==> config.mk <==
export PLATFORM = ihp-sg13g2
export DESIGN_NAME = i2c_tx_sequencer
export DESIGN_NICKNAME = d
export VERILOG_FILES = /design/src/rtl/i2c_tx_sequencer.sv
export SDC_FILE = /design/constraint.sdc
export NUM_CORES = 1
export LEC_CHECK = 0
export ABC_CLOCK_PERIOD_IN_PS = 2000
export BUFFER_PORTS_ARGS = -buffer_cell sg13g2_buf_4
export CAP_MARGIN = 15
export CORE_MARGIN = 20
export CORE_UTILIZATION = 55
export CTS_CLUSTER_DIAMETER = 150
export CTS_CLUSTER_SIZE = 8
export DETAILED_ROUTE_END_ITERATION = 12
export PLACE_DENSITY = 0.86
export SLEW_MARGIN = 20
export SYNTH_ARGS = -nofsm -noshare
export SYNTH_HDL_FRONTEND = slang
export SYNTH_SLANG_ARGS = --single-unit
==> constraint.sdc <==
create_clock -name clk -period 2 [get_ports clk]
set_input_delay 0.5 -clock clk [delete_from_list [all_inputs] [get_ports clk]]
set_output_delay 0.5 -clock clk [all_outputs]
set_load 0.05 [all_outputs]
==> src/rtl/i2c_tx_sequencer.sv <==
// i2c_tx_sequencer
//   Feeds the i2c_master command and data AXI-stream channels from the
//   send-buffer FIFO. A start request issues one write-multiple command to a
//   7-bit device address, then streams exactly `len` bytes from the FIFO with
//   tlast on the final byte. Once the bus goes idle it pulses done, with err
//   set if the master reported a missed ACK during the burst.
//
// Ports
//   clk, reset           : clock, asynchronous active-high reset
//   start, dev_addr, len : burst request (len == 0 is ignored)
//   fifo_data/have_next  : FIFO head byte and non-empty flag
//   fifo_next            : FIFO pop strobe (head consumed this cycle)
//   cmd_*                : command channel towards the master
//   data_*               : data channel towards the master
//   i2c_busy, missed_ack : status from the master
//   busy, done, err      : sequencer status (err is sticky until next start)
module i2c_tx_sequencer #(
  parameter int LenWidth = 8
) (
  input  logic                clk,
  input  logic                reset,
  input  logic                start,
  input  logic [6:0]          dev_addr,
  input  logic [LenWidth-1:0] len,
  input  logic [7:0]          fifo_data,
  input  logic                fifo_have_next,
  output logic                fifo_next,
  output logic [6:0]          cmd_address,
  output logic                cmd_valid,
  output logic                cmd_write_multiple,
  input  logic                cmd_ready,
  output logic [7:0]          data_tdata,
  output logic                data_tvalid,
  output logic                data_tlast,
  input  logic                data_tready,
  input  logic                i2c_busy,
  input  logic                missed_ack,
  output logic                busy,
  output logic                done,
  output logic                err
);

  typedef enum logic [1:0] {
    IDLE      = 2'd0,
    CMD       = 2'd1,
    DATA      = 2'd2,
    WAIT_DONE = 2'd3
  } state_t;

  state_t              state_reg;
  logic [6:0]          addr_reg;
  logic [LenWidth-1:0] rem_reg;
  logic [7:0]          buf_reg;
  logic                buf_v_reg;
  logic                last_reg;
  logic                err_reg;

  logic in_data;
  logic handshake;
  logic load;

  assign in_data   = (state_reg == DATA);
  assign handshake = in_data && buf_v_reg && data_tready;

  // The single-entry buffer refills either when empty or in the same cycle
  // its current byte is taken (but never past the final byte). A missed ACK
  // blocks the pop so unsent bytes remain in the FIFO.
  assign load = in_data && !missed_ack && (rem_reg != '0) && fifo_have_next &&
                (!buf_v_reg || (data_tready && !last_reg));

  assign fifo_next          = load;
  assign cmd_address        = addr_reg;
  assign cmd_valid          = (state_reg == CMD);
  assign cmd_write_multiple = (state_reg == CMD);
  assign data_tdata         = buf_reg;
  assign data_tvalid        = buf_v_reg;
  assign data_tlast         = buf_v_reg && last_reg;
  assign busy               = (state_reg != IDLE);
  // done is decoded while still in WAIT_DONE so busy falls one cycle later.
  assign done               = (state_reg == WAIT_DONE) && !i2c_busy;
  assign err                = err_reg;

  always_ff @(posedge clk or posedge reset) begin
    if (reset) begin
      state_reg <= IDLE;
      addr_reg  <= '0;
      rem_reg   <= '0;
      buf_reg   <= '0;
      buf_v_reg <= 1'b0;
      last_reg  <= 1'b0;
      err_reg   <= 1'b0;
    end else begin
      case (state_reg)
        IDLE: begin
          if (start && (len != '0)) begin
            addr_reg  <= dev_addr;
            rem_reg   <= len;
            err_reg   <= 1'b0;
            buf_v_reg <= 1'b0;
            last_reg  <= 1'b0;
            state_reg <= CMD;
          end
        end
        CMD: begin
          if (missed_ack) begin
            err_reg   <= 1'b1;
            state_reg <= WAIT_DONE;
          end else if (cmd_ready) begin
            state_reg <= DATA;
          end
        end
        DATA: begin
          if (missed_ack) begin
            err_reg   <= 1'b1;
            buf_v_reg <= 1'b0;
            state_reg <= WAIT_DONE;
          end else begin
            if (load) begin
              buf_reg   <= fifo_data;
              buf_v_reg <= 1'b1;
              last_reg  <= (rem_reg == LenWidth'(1));
              rem_reg   <= rem_reg - LenWidth'(1);
            end else if (handshake) begin
              buf_v_reg <= 1'b0;
            end
            if (handshake && last_reg) begin
              state_reg <= WAIT_DONE;
            end
          end
        end
        WAIT_DONE: begin
          if (missed_ack) begin
            err_reg <= 1'b1;
          end
          if (!i2c_busy) begin
            state_reg <= IDLE;
          end
        end
        default: state_reg <= IDLE;
      endcase
    end
  end

endmodule

======== Yosys cells after proc, flatten, opt, wreduce, memory -nomap -nowiden ========
Cells that the tools add are included.
word-level totals
  flip-flop bits (word level) ............. 28
  output and inout port bits .............. 23
  bits of input ports ..................... 31
cells by class
  muxes and demuxes ....................... 21
  reduce and logical (&&, ||, !) cells .... 28
  $add $sub $neg .......................... 1
  eq/ne operators ......................... 12
  bitwise gates (word level) .............. 1
operator list
  cell                   number
  $mux W8                3
  $pmux W8 S2            1
  $reduce_bool A8 Y1     2
  $mux W2                6
  $logic_and A1 B1 Y1    11
  $eq A8 B1 Y1 const B   1
  $ne A2 B2 Y1 const B   4
  $pmux W2 S4            1
  $reduce_and A4 Y1      2
  $sub A8 B1 Y8 const B  1
  $mux W1                7
  $pmux W1 S2            3
  $reduce_and A3 Y1      2
  $eq A2 B2 Y1 const B   2
  $logic_not A1 Y1       4
  $ne A4 B3 Y1 const B   1
  $reduce_and A2 Y1      2
  $reduce_bool A2 Y1     2
  $ne A3 B1 Y1 const B   1
  $ne A3 B2 Y1 const B   1
  $reduce_or A3 Y1       1
  $eq A2 B1 Y1 const B   1
  $logic_not A2 Y1       1
  $ne A2 B1 Y1 const B   1
  2 further kinds        2

======== Logic depth before layout (Yosys ltp) ========
Gate-level depths: netlist (run 1).
  depth in word-level cells ............... 8
  depth in mapped cells ................... 8
  depth with buffers taken out ............ 6

======== Worst setup path after synthesis (run 1) ========
No wires, ideal clock.
  path kind ............................... input port to output port
  start ................................... in i2c_busy
  end ..................................... out done
  setup slack ............................. 0.493 ns
  data required time ...................... 1.500 ns
  stages on the path ...................... 1
  arrival time ............................ 1.007 ns
  cell sequence ........................... nor3_1
on the way
  word-level cells in the longest chain between the ends .. 2
ends and longest elaborated chain
  element              RTL line  RTL
  start: declaration   36        input logic i2c_busy,
  $logic_not A1 Y1     --
  $logic_and A1 B1 Y1  80        assign done = (state_reg == WAIT_DONE) && !i2c_busy;
  end: declaration     39        output logic done,
No other way between the ends.

======== Final worst setup path (run 1) ========
  start ................................... reg state_reg[1]
  end ..................................... out fifo_next
on the way
  word-level cells in the longest chain between the ends .. 5
ends and longest elaborated chain
  element                            RTL line  RTL
  start: declaration                 50        state_t state_reg;
  start signal: assignment           85        state_reg <= IDLE;
  start signal: assignment           101       state_reg <= CMD;
  start signal: assignment           107       state_reg <= WAIT_DONE;
  $eq A2 B2 Y1                       62        assign in_data = (state_reg == DATA);
  $logic_and A1 B1 Y1 (4 in series)  68        assign load = in_data && !missed_ack && (rem_reg != '0) && fifo_have_next &&
  end: declaration                   27        output logic fifo_next,
No other way between the ends.

==> summary.txt, run 1 <==
residual DRC count: 0
# resized after CTS: 0
Arr. time, crit path: 1.28 ns
Post-synth top flop: dfrbpq_1
htree depth: 2
pwr dens: 715 nW/um2
Die H: 110 um
share of cells above drive strength 1: 33.2%
initial antenna violation count: 0
synth top area cells: dfrbpq_1, mux2_1, o21ai_1
CP endpoint kind: primary output
Tapcell Cnt: 0
final period utilization: 88.8%
Syn Nets: 175
Inst Count DP: 200
Diodes inserted: 0
clock latency on the worst-skew pair: 0.21 ns
f_max: 563 MHz
Yosys top cell by area: dfrbpq_1
synth unique cells: 30
#FFs+latches synth: 28
CP Launch Type: flip-flop
setup violators final: 0
Ys Warns: 1
worst hold path class: flip-flop to flip-flop
Rows: 17
IO Port Bufs: 53
critical path type: flip-flop to primary output
largest net degree at the start of global routing: 9
final WL: 5600 um
clock transition at the registers of the reported paths: 0.07 ns
clock buffer depth: 2
Post-Synthesis Cells: 144
TNS Setup: 0 ns
RSZ-0062 raised after global routing: false
Pleak: 0.0908 uW
grt total ovfl: 0
Syn Std Cell Area: 2670 um2
die area: 12000 um2
vias per cell: 6.09
CTS tree: built
Max Cap Violations: 0
DRT Pass-1 Iters: 4
vias: 1248
CP max FO: 8
final slew viol count: 0
dpl hpwl: 4650 um
top cell type's share of synthesized area: 51.5%
setup bufs post-CTS: 0
status: complete, no violations
hold buffers post-CTS: 0
Root Driver: buf_2
Total GRT Usage: 6.51%
Syn-to-layout area delta: 28.5%
commonest non-fill, non-tap cell in the layout: buf_4
syn_area_per_cell: 18.5 um2
DRT iter0 DRCs: 105
vias in the first global route: 1284
most frequent cells in the layout: buf_4, dfrbpq_1, o21ai_1
non-filler cells, final: 205
Worst-Margin Slew: 0.310 ns
sequential-to-total area share from yosys stat: 51.5%
Die Wd: 110 um
Layout Nets: 238
maximum VDD drop: 5.63 mV
WL/cell: 27.3 um
Starting Density: 60.0%
cts bufs inserted: 5
slew margin rel.: 87.6%
Final min period: 1.78 ns
clk_skew: 0.00656 ns
final hold vios: 0
clk sinks: 28
max-fanout violation count: 0
GP Congestion: 0.540
first-pass GRT wire length: 8550 um
Top-Level Pins: 54
core area: 4440 um2
Worst EP required: 1.50 ns
Antenna Violating Nets Remaining: 0
==> final cells by class <==
type | count | area (um2)
multi-input combinational | 97 | 1080
fill | 194 | 1020
timing repair buffer | 62 | 835
sequential | 28 | 1370
clock buffer | 5 | 45.4
inverter | 13 | 90.7
==> Yosys cell counts, drive strengths merged (2+ instances only) <==
| cell | n |
|---|---|
| nor4 | 2 |
| inv | 13 |
| nor2 | 6 |
| nand4 | 2 |
| a21oi | 7 |
| buf | 6 |
| nor3 | 6 |
| mux2 | 16 |
| nand3 | 9 |
| a21o | 4 |
| nor2b | 2 |
| o21ai | 19 |
| nand2b | 4 |
| dfrbpq | 28 |
| nand2 | 9 |
| a22oi | 7 |
==> metrics by stage <==
| step | power, uW | util, % | area (um2) | setup WS, ns | hold slack (ns) |
|---|---|---|---|---|---|
| after floorplan | 1960 | - | 2670 | 0.493 | 0.278 |
| after global placement | 2280 | 76.1 | 3380 | 0.310 | 0.292 |
| after detailed placement | 2310 | 76.1 | 3380 | 0.299 | 0.291 |
| after CTS | 2460 | 77.1 | 3420 | 0.220 | 0.312 |
| after global routing | 2560 | 77.1 | 3420 | 0.110 | 0.329 |
| final | 2450 | 77.1 | 3420 | 0.223 | 0.306 |
==> report_power, final <==
group          internal [uW]  switching [uW]
Clock                   50.4             105
Combinational            428             628
Sequential              1100             136
Total                   1580             868
==> metal layers <==
metal   part of all wire, %  vias up  global-route usage, %  wire, um
Metal5                    0        -                      0         0
Metal4                  2.4        0                      0       136
Metal3                   41       32                   9.49      2290
Metal2                   57      561                   17.6      3170
Metal1                    -      655                      -         -
==> worst paths after layout <==
| path | start | to | slack (ns) | depth (start not counted) |
|---|---|---|---|---|
| worst max-delay path | state_reg[1] | fifo_next | 0.22 | 5 |
| worst min-delay path | rem_reg[7] | rem_reg[7] | 0.31 | 2 |
| worst max register to register | state_reg[1] | last_reg | 0.55 | 6 |
| worst min register to register | rem_reg[7] | rem_reg[7] | 0.31 | 2 |
| max in group asynchronous | reset | rem_reg[0] | 1.02 | 4 |
| min in group asynchronous | reset | data_tdata[5] | 0.58 | 2 |
==> logic make-up after synthesis <==
group,share of synthesized area (%)
AOI/OAI and AO/OA,13.6
and+or+nand+nor,16.1
buffers and inverters,7.97
DFF,51.5
muxes,10.9
==> worst max-delay path, stage by stage (launching register included) <==
cell and delay, ns:
dfrbpq_1 0.30, inv_4 0.06, nor2_2 0.16, nand4_1 0.33, inv_8 0.08, buf_4 0.14
No activity file was read; power rests on OpenSTA's default activity.
==> run 2: changes to the inputs <==
Settings changed: ABC_AREA set to 1, CAP_MARGIN 15 to 20, CORE_UTILIZATION 55 to 56, PLACE_DENSITY 0.86 to 0.87.
==> run 2 against run 1 <==
Net effect:
- sequential cell count stayed put
- cell area is 6.7% higher
- final cell count is 32% higher
- synthesized cell count is 43% higher
- global-route usage is 0.30 points lower
- clock power is 28% higher
- via count is 12% higher
- die area is 2.3% higher
==> summary.txt, run 2 <==
grt total ovfl: 0 (unchanged)
Total GRT Usage: 6.20% (-0.30 points)
first-pass GRT wire length: 8480 um (-0.84%)
Layout Nets: 303 (+27%)
clock transition at the registers of the reported paths: 0.05 ns (-0.02 ns)
Rows: 18 (+1)
commonest non-fill, non-tap cell in the layout: buf_4
Diodes inserted: 0 (unchanged)
setup bufs post-CTS: 0 (unchanged)
syn_area_per_cell: 13.6 um2 (-26%)
Arr. time, crit path: 1.15 ns (-0.13 ns)
Pint: 1570 uW (-0.36%)
most frequent cells in the layout: buf_4, nand2_1, inv_1
CP delay by family, top: simple AND/OR/NAND/NOR gates
GP Congestion: 0.531 (-1.8%)
Pleak: 0.0952 uW (+4.9%)
CP max FO: 8 (unchanged)
Critical Path, Cell by Cell: nand2_2 > inv_2 > nand2_2 > nor3_2 > nand2_2 > inv_1 > buf_4
flop2flop setup slack: 0.77 ns (+0.22 ns)
hold buffers post-CTS: 0 (unchanged)
Worst Slack Setup Final: 0.352 ns (+0.129 ns)
hold_sp: cmd_address[5]
final hold vios: 0 (unchanged)
sequential power share: 49.4% (-1.2 points)
Max Cap Violations: 0 (unchanged)
Syn-to-layout area delta: 30.0%
r2r startpoint: state_reg[1]
DP Area: 3580 um2 (+6.0%)
dpl hpwl: 4360 um (-6.3%)
RR Endpoint: rem_reg[7]
residual DRC count: 0 (unchanged)
Place WS: 0.395 ns (+0.0960 ns)
slew margin rel.: 91.5% (+3.9 points)
sequential-to-total area share from yosys stat: 48.8% (-2.7 points)
critical path type: flip-flop to primary output
CP max-delay cell: dfrbpq_1
WL/cell: 19.3 um (-29%)
Top-Level Pins: 54 (unchanged)
Worst EP required: 1.50 ns (about the same)
WP buf/inv: 3 (unchanged)
TNS Setup: 0 ns (unchanged)
vias in the first global route: 1403 (+9.3%)
clk sinks: 28 (unchanged)
core area: 4800 um2 (+8.1%)
RSZ-0062 raised after global routing: false
initial antenna violation count: 0 (unchanged)
clk_skew: 0.00572 ns (-0.000835 ns)
clock power share: 8.1% (+1.8 points)
pwr dens: 670 nW/um2 (-6.3%)
maximum VDD drop: 4.69 mV (-17%)
IO Port Bufs: 53 (unchanged)
combinational share of power: 42.4% (-0.7 points)
die area: 12300 um2 (+2.3%)
#FFs+latches synth: 28 (unchanged)
# resized after CTS: 0 (unchanged)
CTS tree: built
Reg2Reg Depth: 9 (+3)
f_max: 607 MHz (+7.8%)
cts bufs inserted: 5 (unchanged)
Die H: 111 um (+1.1%)
top cell type's share of synthesized area: 48.8% (-2.7 points)
Syn Std Cell Area: 2810 um2 (+5.4%)
design area: 3650 um2 (+6.7%)
Syn Nets: 237 (+35%)
Die Wd: 111 um (+1.1%)
clock latency on the worst-skew pair: 0.19 ns (-0.02 ns)
htree depth: 2 (unchanged)
Post-synth top flop: dfrbpq_1
WHS Endpoint: cmd_address[5]
final slew viol count: 0 (unchanged)
synth top area cells: dfrbpq_1, nand2_1, o21ai_1
CP Launch Type: flip-flop
Antenna Violating Nets Remaining: 0 (unchanged)
CP endpoint kind: primary output
P_sw: 873 uW (+0.58%)
top cells by count, synth: nand2_1, inv_1, dfrbpq_1
CP max stage delay: 0.25 ns (-0.08 ns)
final period utilization: 82.4% (-6.4 points)
top-count cell post-synth: nand2_1
max-fanout violation count: 0 (unchanged)
Worst Hold Depth: 2 (unchanged)
share of cells above drive strength 1: 26.3% (-6.9 points)
vias: 1396 (+12%)
DRT Pass-1 Iters: 4 (unchanged)
Worst-Margin Slew: 0.213 ns (-0.0966 ns)
setup violators final: 0 (unchanged)
Post-Synthesis Cells: 206 (+43%)
Ys Warns: 1 (unchanged)
CP dominant cell by count: nand2_2
Sw Ratio: 35.7% (+0.22 points)
Final min period: 1.65 ns (-0.129 ns)
Yosys top cell by area: dfrbpq_1
Hold Slack: 0.294 ns (-0.0121 ns)
vias per cell: 5.17 (-15%)
clock buffer depth: 2 (unchanged)
DRT iter0 DRCs: 74 (-30%)
largest net degree at the start of global routing: 9 (unchanged)
final WL: 5210 um (-7.0%)
synth unique cells: 20 (-33%)
Tapcell Cnt: 0 (unchanged)
Root Driver: buf_4
worst hold path class: flip-flop to flip-flop
status: complete, no violations
Starting Density: 58.5% (-1.5 points)
-- run 2: worst min-delay path: stages (launching register included) --
cell and delay (ns):
dfrbpq_1 0.19, nand2_1 0.04, o21ai_1 0.04
-- run 2: area by class of cell --
class	instances	area (um2)
sequential	28	1370
fill	235	1150
clock buffer	5	72.6
timing repair buffer	66	864
multi-input combinational	135	1140
inverter	36	200
-- run 2: logic make-up after synthesis --
kind of cell	after synthesis	synth area share, %
AOI/OAI and AO/OA	33	10.9
DFF	28	48.8
and+or+nand+nor	102	29.8
buffers and inverters	43	10.5
-- run 2: power groups by stage --
stage	Clock [uW]	Combinational (uW)	Sequential, uW
6_report	199	1040	1210
5_1_grt	229	1130	1230
4_1_cts	206	1050	1210
3_5_place_dp	0	1050	1220
3_3_place_gp	0	1030	1220
2_1_floorplan	0	491	1430
-- run 2: how the worst max path moves through the flow --
stage / cells after the start / to / start
after floorplan: 7 / fifo_next / missed_ack
after global placement: 7 / fifo_next / missed_ack
after detailed placement: 7 / fifo_next / missed_ack
after CTS: 7 / fifo_next / state_reg[1]
after global routing: 7 / fifo_next / state_reg[1]
final: 7 / fifo_next / state_reg[1]
-- run 2: per-layer routing --
metal   GRT usage [%]  vias up  wire length, um
Metal5              0        -                0
Metal4              0        0              110
Metal3           9.77       17             2380
Metal2           15.8      588             2720
Metal1              -      791                -
-- run 2: through the flow --
| stage | power (uW) | std cells | utilization, % |
|---|---|---|---|
| 2_1_floorplan | 1920 | 206 | - |
| 3_3_place_gp | 2250 | 265 | 74.6 |
| 3_5_place_dp | 2270 | 265 | 74.6 |
| 4_1_cts | 2470 | 270 | 76.1 |
| 5_1_grt | 2600 | 270 | 76.1 |
| 6_report | 2450 | 270 | 76.1 |
==> run 3: changes to the inputs <==
Settings changed: ABC_CLOCK_PERIOD_IN_PS 2000 to 1700, CORE_UTILIZATION 56 to 52, PLACE_DENSITY 0.87 to 0.81.
Clock period 2 ns to 1.7 ns, I/O delays scaled along.
==> run 3 against run 2 <==
Net effect:
- clock power up 18%
- sequential share of layout area down 0.074 points
- non-clock buffer count up 1
- count of clock-buffer cells in the layout unchanged
- via count up 0.43%
- cell area up 0.20%
- utilization down 2.4 points
- first-iteration DRC count up 8.1%
- sequential cell count unchanged
- critical path depth unchanged
- die area up 4.9%
- critical endpoint unchanged
==> summary.txt, run 3 (synthesis gave the netlist of run 2 again) <==
Metal2 usage: 14.7% (-1.2 points)
cts bufs inserted: 5 (unchanged)
final slew viol count: 0 (unchanged)
Worst-Margin Slew: 0.215 ns (+0.00149 ns)
grt total ovfl: 0 (unchanged)
Critical Path, Cell by Cell: nand2_2 > inv_2 > nand2_2 > nor3_2 > nand2_2 > inv_1 > buf_4
DP Area: 3590 um2 (+0.20%)
Pleak: 0.105 uW (+10%)
Top Usage Layer GRT: Metal2
Diodes inserted: 0 (unchanged)
IO Port Bufs: 53 (unchanged)
hold_sp: data_tdata[0]
htree depth: 2 (unchanged)
RR Endpoint: rem_reg[4]
Layout Nets: 304 (+0.33%)
commonest non-fill, non-tap cell in the layout: buf_4
Metal4 usage: 0% (unchanged)
Total GRT Usage: 6.06% (-0.14 points)
Metal3 Use GR: 10.1% (+0.35 points)
slew margin rel.: 91.4% (about the same)
WHS Endpoint: data_tdata[0]
final period utilization: 90.1%
status: complete, no violations
GP Congestion: 0.529 (-0.30%)
Starting Density: 56.6% (-1.9 points)
fin util: 73.7% (-2.4 points)
CP max FO: 7 (-1)
non-filler cells, final: 271 (+0.37%)
Syn-to-layout area delta: 30.2%
die area: 12900 um2 (+4.9%)
CP max stage delay: 0.24 ns (about the same)
Inst Count DP: 266 (+0.38%)
Rows: 18 (unchanged)
f_max: 653 MHz
share of cells above drive strength 1: 26.2% (-0.097 points)
final WL: 5370 um (+3.2%)
maximum VDD drop: 6.93 mV (+48%)
Tot Pwr: 2890 uW (+18%)
CP delay by family, top: simple AND/OR/NAND/NOR gates
initial antenna violation count: 0 (unchanged)
Worst EP required: 1.27 ns (-0.23 ns)
Max Cap Violations: 0 (unchanged)
dpl hpwl: 4510 um (+3.6%)
Root Driver: buf_4
clk sinks: 28 (unchanged)
clock latency on the worst-skew pair: 0.20 ns (about the same)
CTS tree: built
largest net degree at the start of global routing: 9 (unchanged)
setup violators final: 0 (unchanged)
TNS Setup: 0 ns (unchanged)
DRT iter0 DRCs: 80 (+8.1%)
CP Launch Type: flip-flop
Arr. time, crit path: 1.11 ns (-0.04 ns)
vias per cell: 5.17 (about the same)
vias: 1402 (+0.43%)
Die Wd: 114 um (+2.4%)
Tapcell Cnt: 0 (unchanged)
# resized after CTS: 0 (unchanged)
worst hold path class: flip-flop to flip-flop
Worst Hold Depth: 2 (unchanged)
core area: 4960 um2 (+3.4%)
Top-Level Pins: 54 (unchanged)
Filler Cell Count: 254 (+8.1%)
clock buffer depth: 2 (unchanged)
WL/cell: 19.8 um (+2.8%)
clk_skew: 0.00437 ns (-0.00135 ns)
Final min period: 1.53 ns
r2r startpoint: rem_reg[0]
clock transition at the registers of the reported paths: 0.05 ns (about the same)
Reg2Reg Depth: 9 (unchanged)
hold buffers post-CTS: 0 (unchanged)
max-fanout violation count: 0 (unchanged)
DRT Pass-1 Iters: 5 (+1)
first-pass GRT wire length: 8720 um (+2.8%)
Worst Setup SP: state_reg[1]
Antenna Violating Nets Remaining: 0 (unchanged)
CP dominant cell by count: nand2_2
vias in the first global route: 1496 (+6.6%)
most frequent cells in the layout: buf_4, nand2_1, inv_1
CP endpoint kind: primary output
pwr dens: 789 nW/um2 (+18%)
residual DRC count: 0 (unchanged)
CP max-delay cell: dfrbpq_1
critical path type: flip-flop to primary output
design area: 3660 um2 (+0.20%)
RSZ-0062 raised after global routing: false
Die H: 114 um (+2.4%)
setup bufs post-CTS: 0 (unchanged)
final hold vios: 0 (unchanged)
flop2flop setup slack: 0.37 ns (-0.40 ns)
WP buf/inv: 3 (unchanged)
-- run 3: cell type report --
cell class              instances  area, um2  area share [%]
flip-flops and latches         28       1370            37.5
multi-input cells             135       1140            31.3
repair buffers                 67        871            23.8
inverters                      36        200            5.45
clock buffers                   5       72.6            1.98
-- run 3: how the worst max path moves through the flow --
stage,endpoint,slack (ns),cells after the start
floorplan,fifo_next,0.19,7
global placement,fifo_next,0.32,7
detailed placement,fifo_next,0.30,7
CTS,fifo_next,0.15,7
global route,fifo_next,0.06,7
finish,fifo_next,0.17,7
-- run 3: layer usage --
| layer | wire [um] | share of wire, % | up-vias |
|---|---|---|---|
| Metal4 | 98 | 1.8 | 3 |
| Metal5 | 14 | 0.26 | - |
| Metal1 | - | - | 797 |
| Metal3 | 2460 | 46 | 27 |
| Metal2 | 2800 | 52 | 575 |
-- run 3: metrics by stage --
step / hold slack (ns) / setup WS [ns]
floorplan: 0.287 / 0.188
finish: 0.293 / 0.169
CTS: 0.300 / 0.150
global route: 0.308 / 0.0608
global placement: 0.282 / 0.318
detailed placement: 0.286 / 0.303
-- run 3: tightest hold or removal path: cells and delay by family, from the launching register on --
kind | cells | cell delay, ns
flops | 1 | 0.18
compound gates | 1 | 0.04
simple gates | 1 | 0.04
-- run 3: where the power goes --
group / internal, uW / total [uW] / switching, uW
registers: 1280 / 1420 / 139
clock network: 109 / 235 / 126
logic: 465 / 1230 / 767
total: 1850 / 2890 / 1030
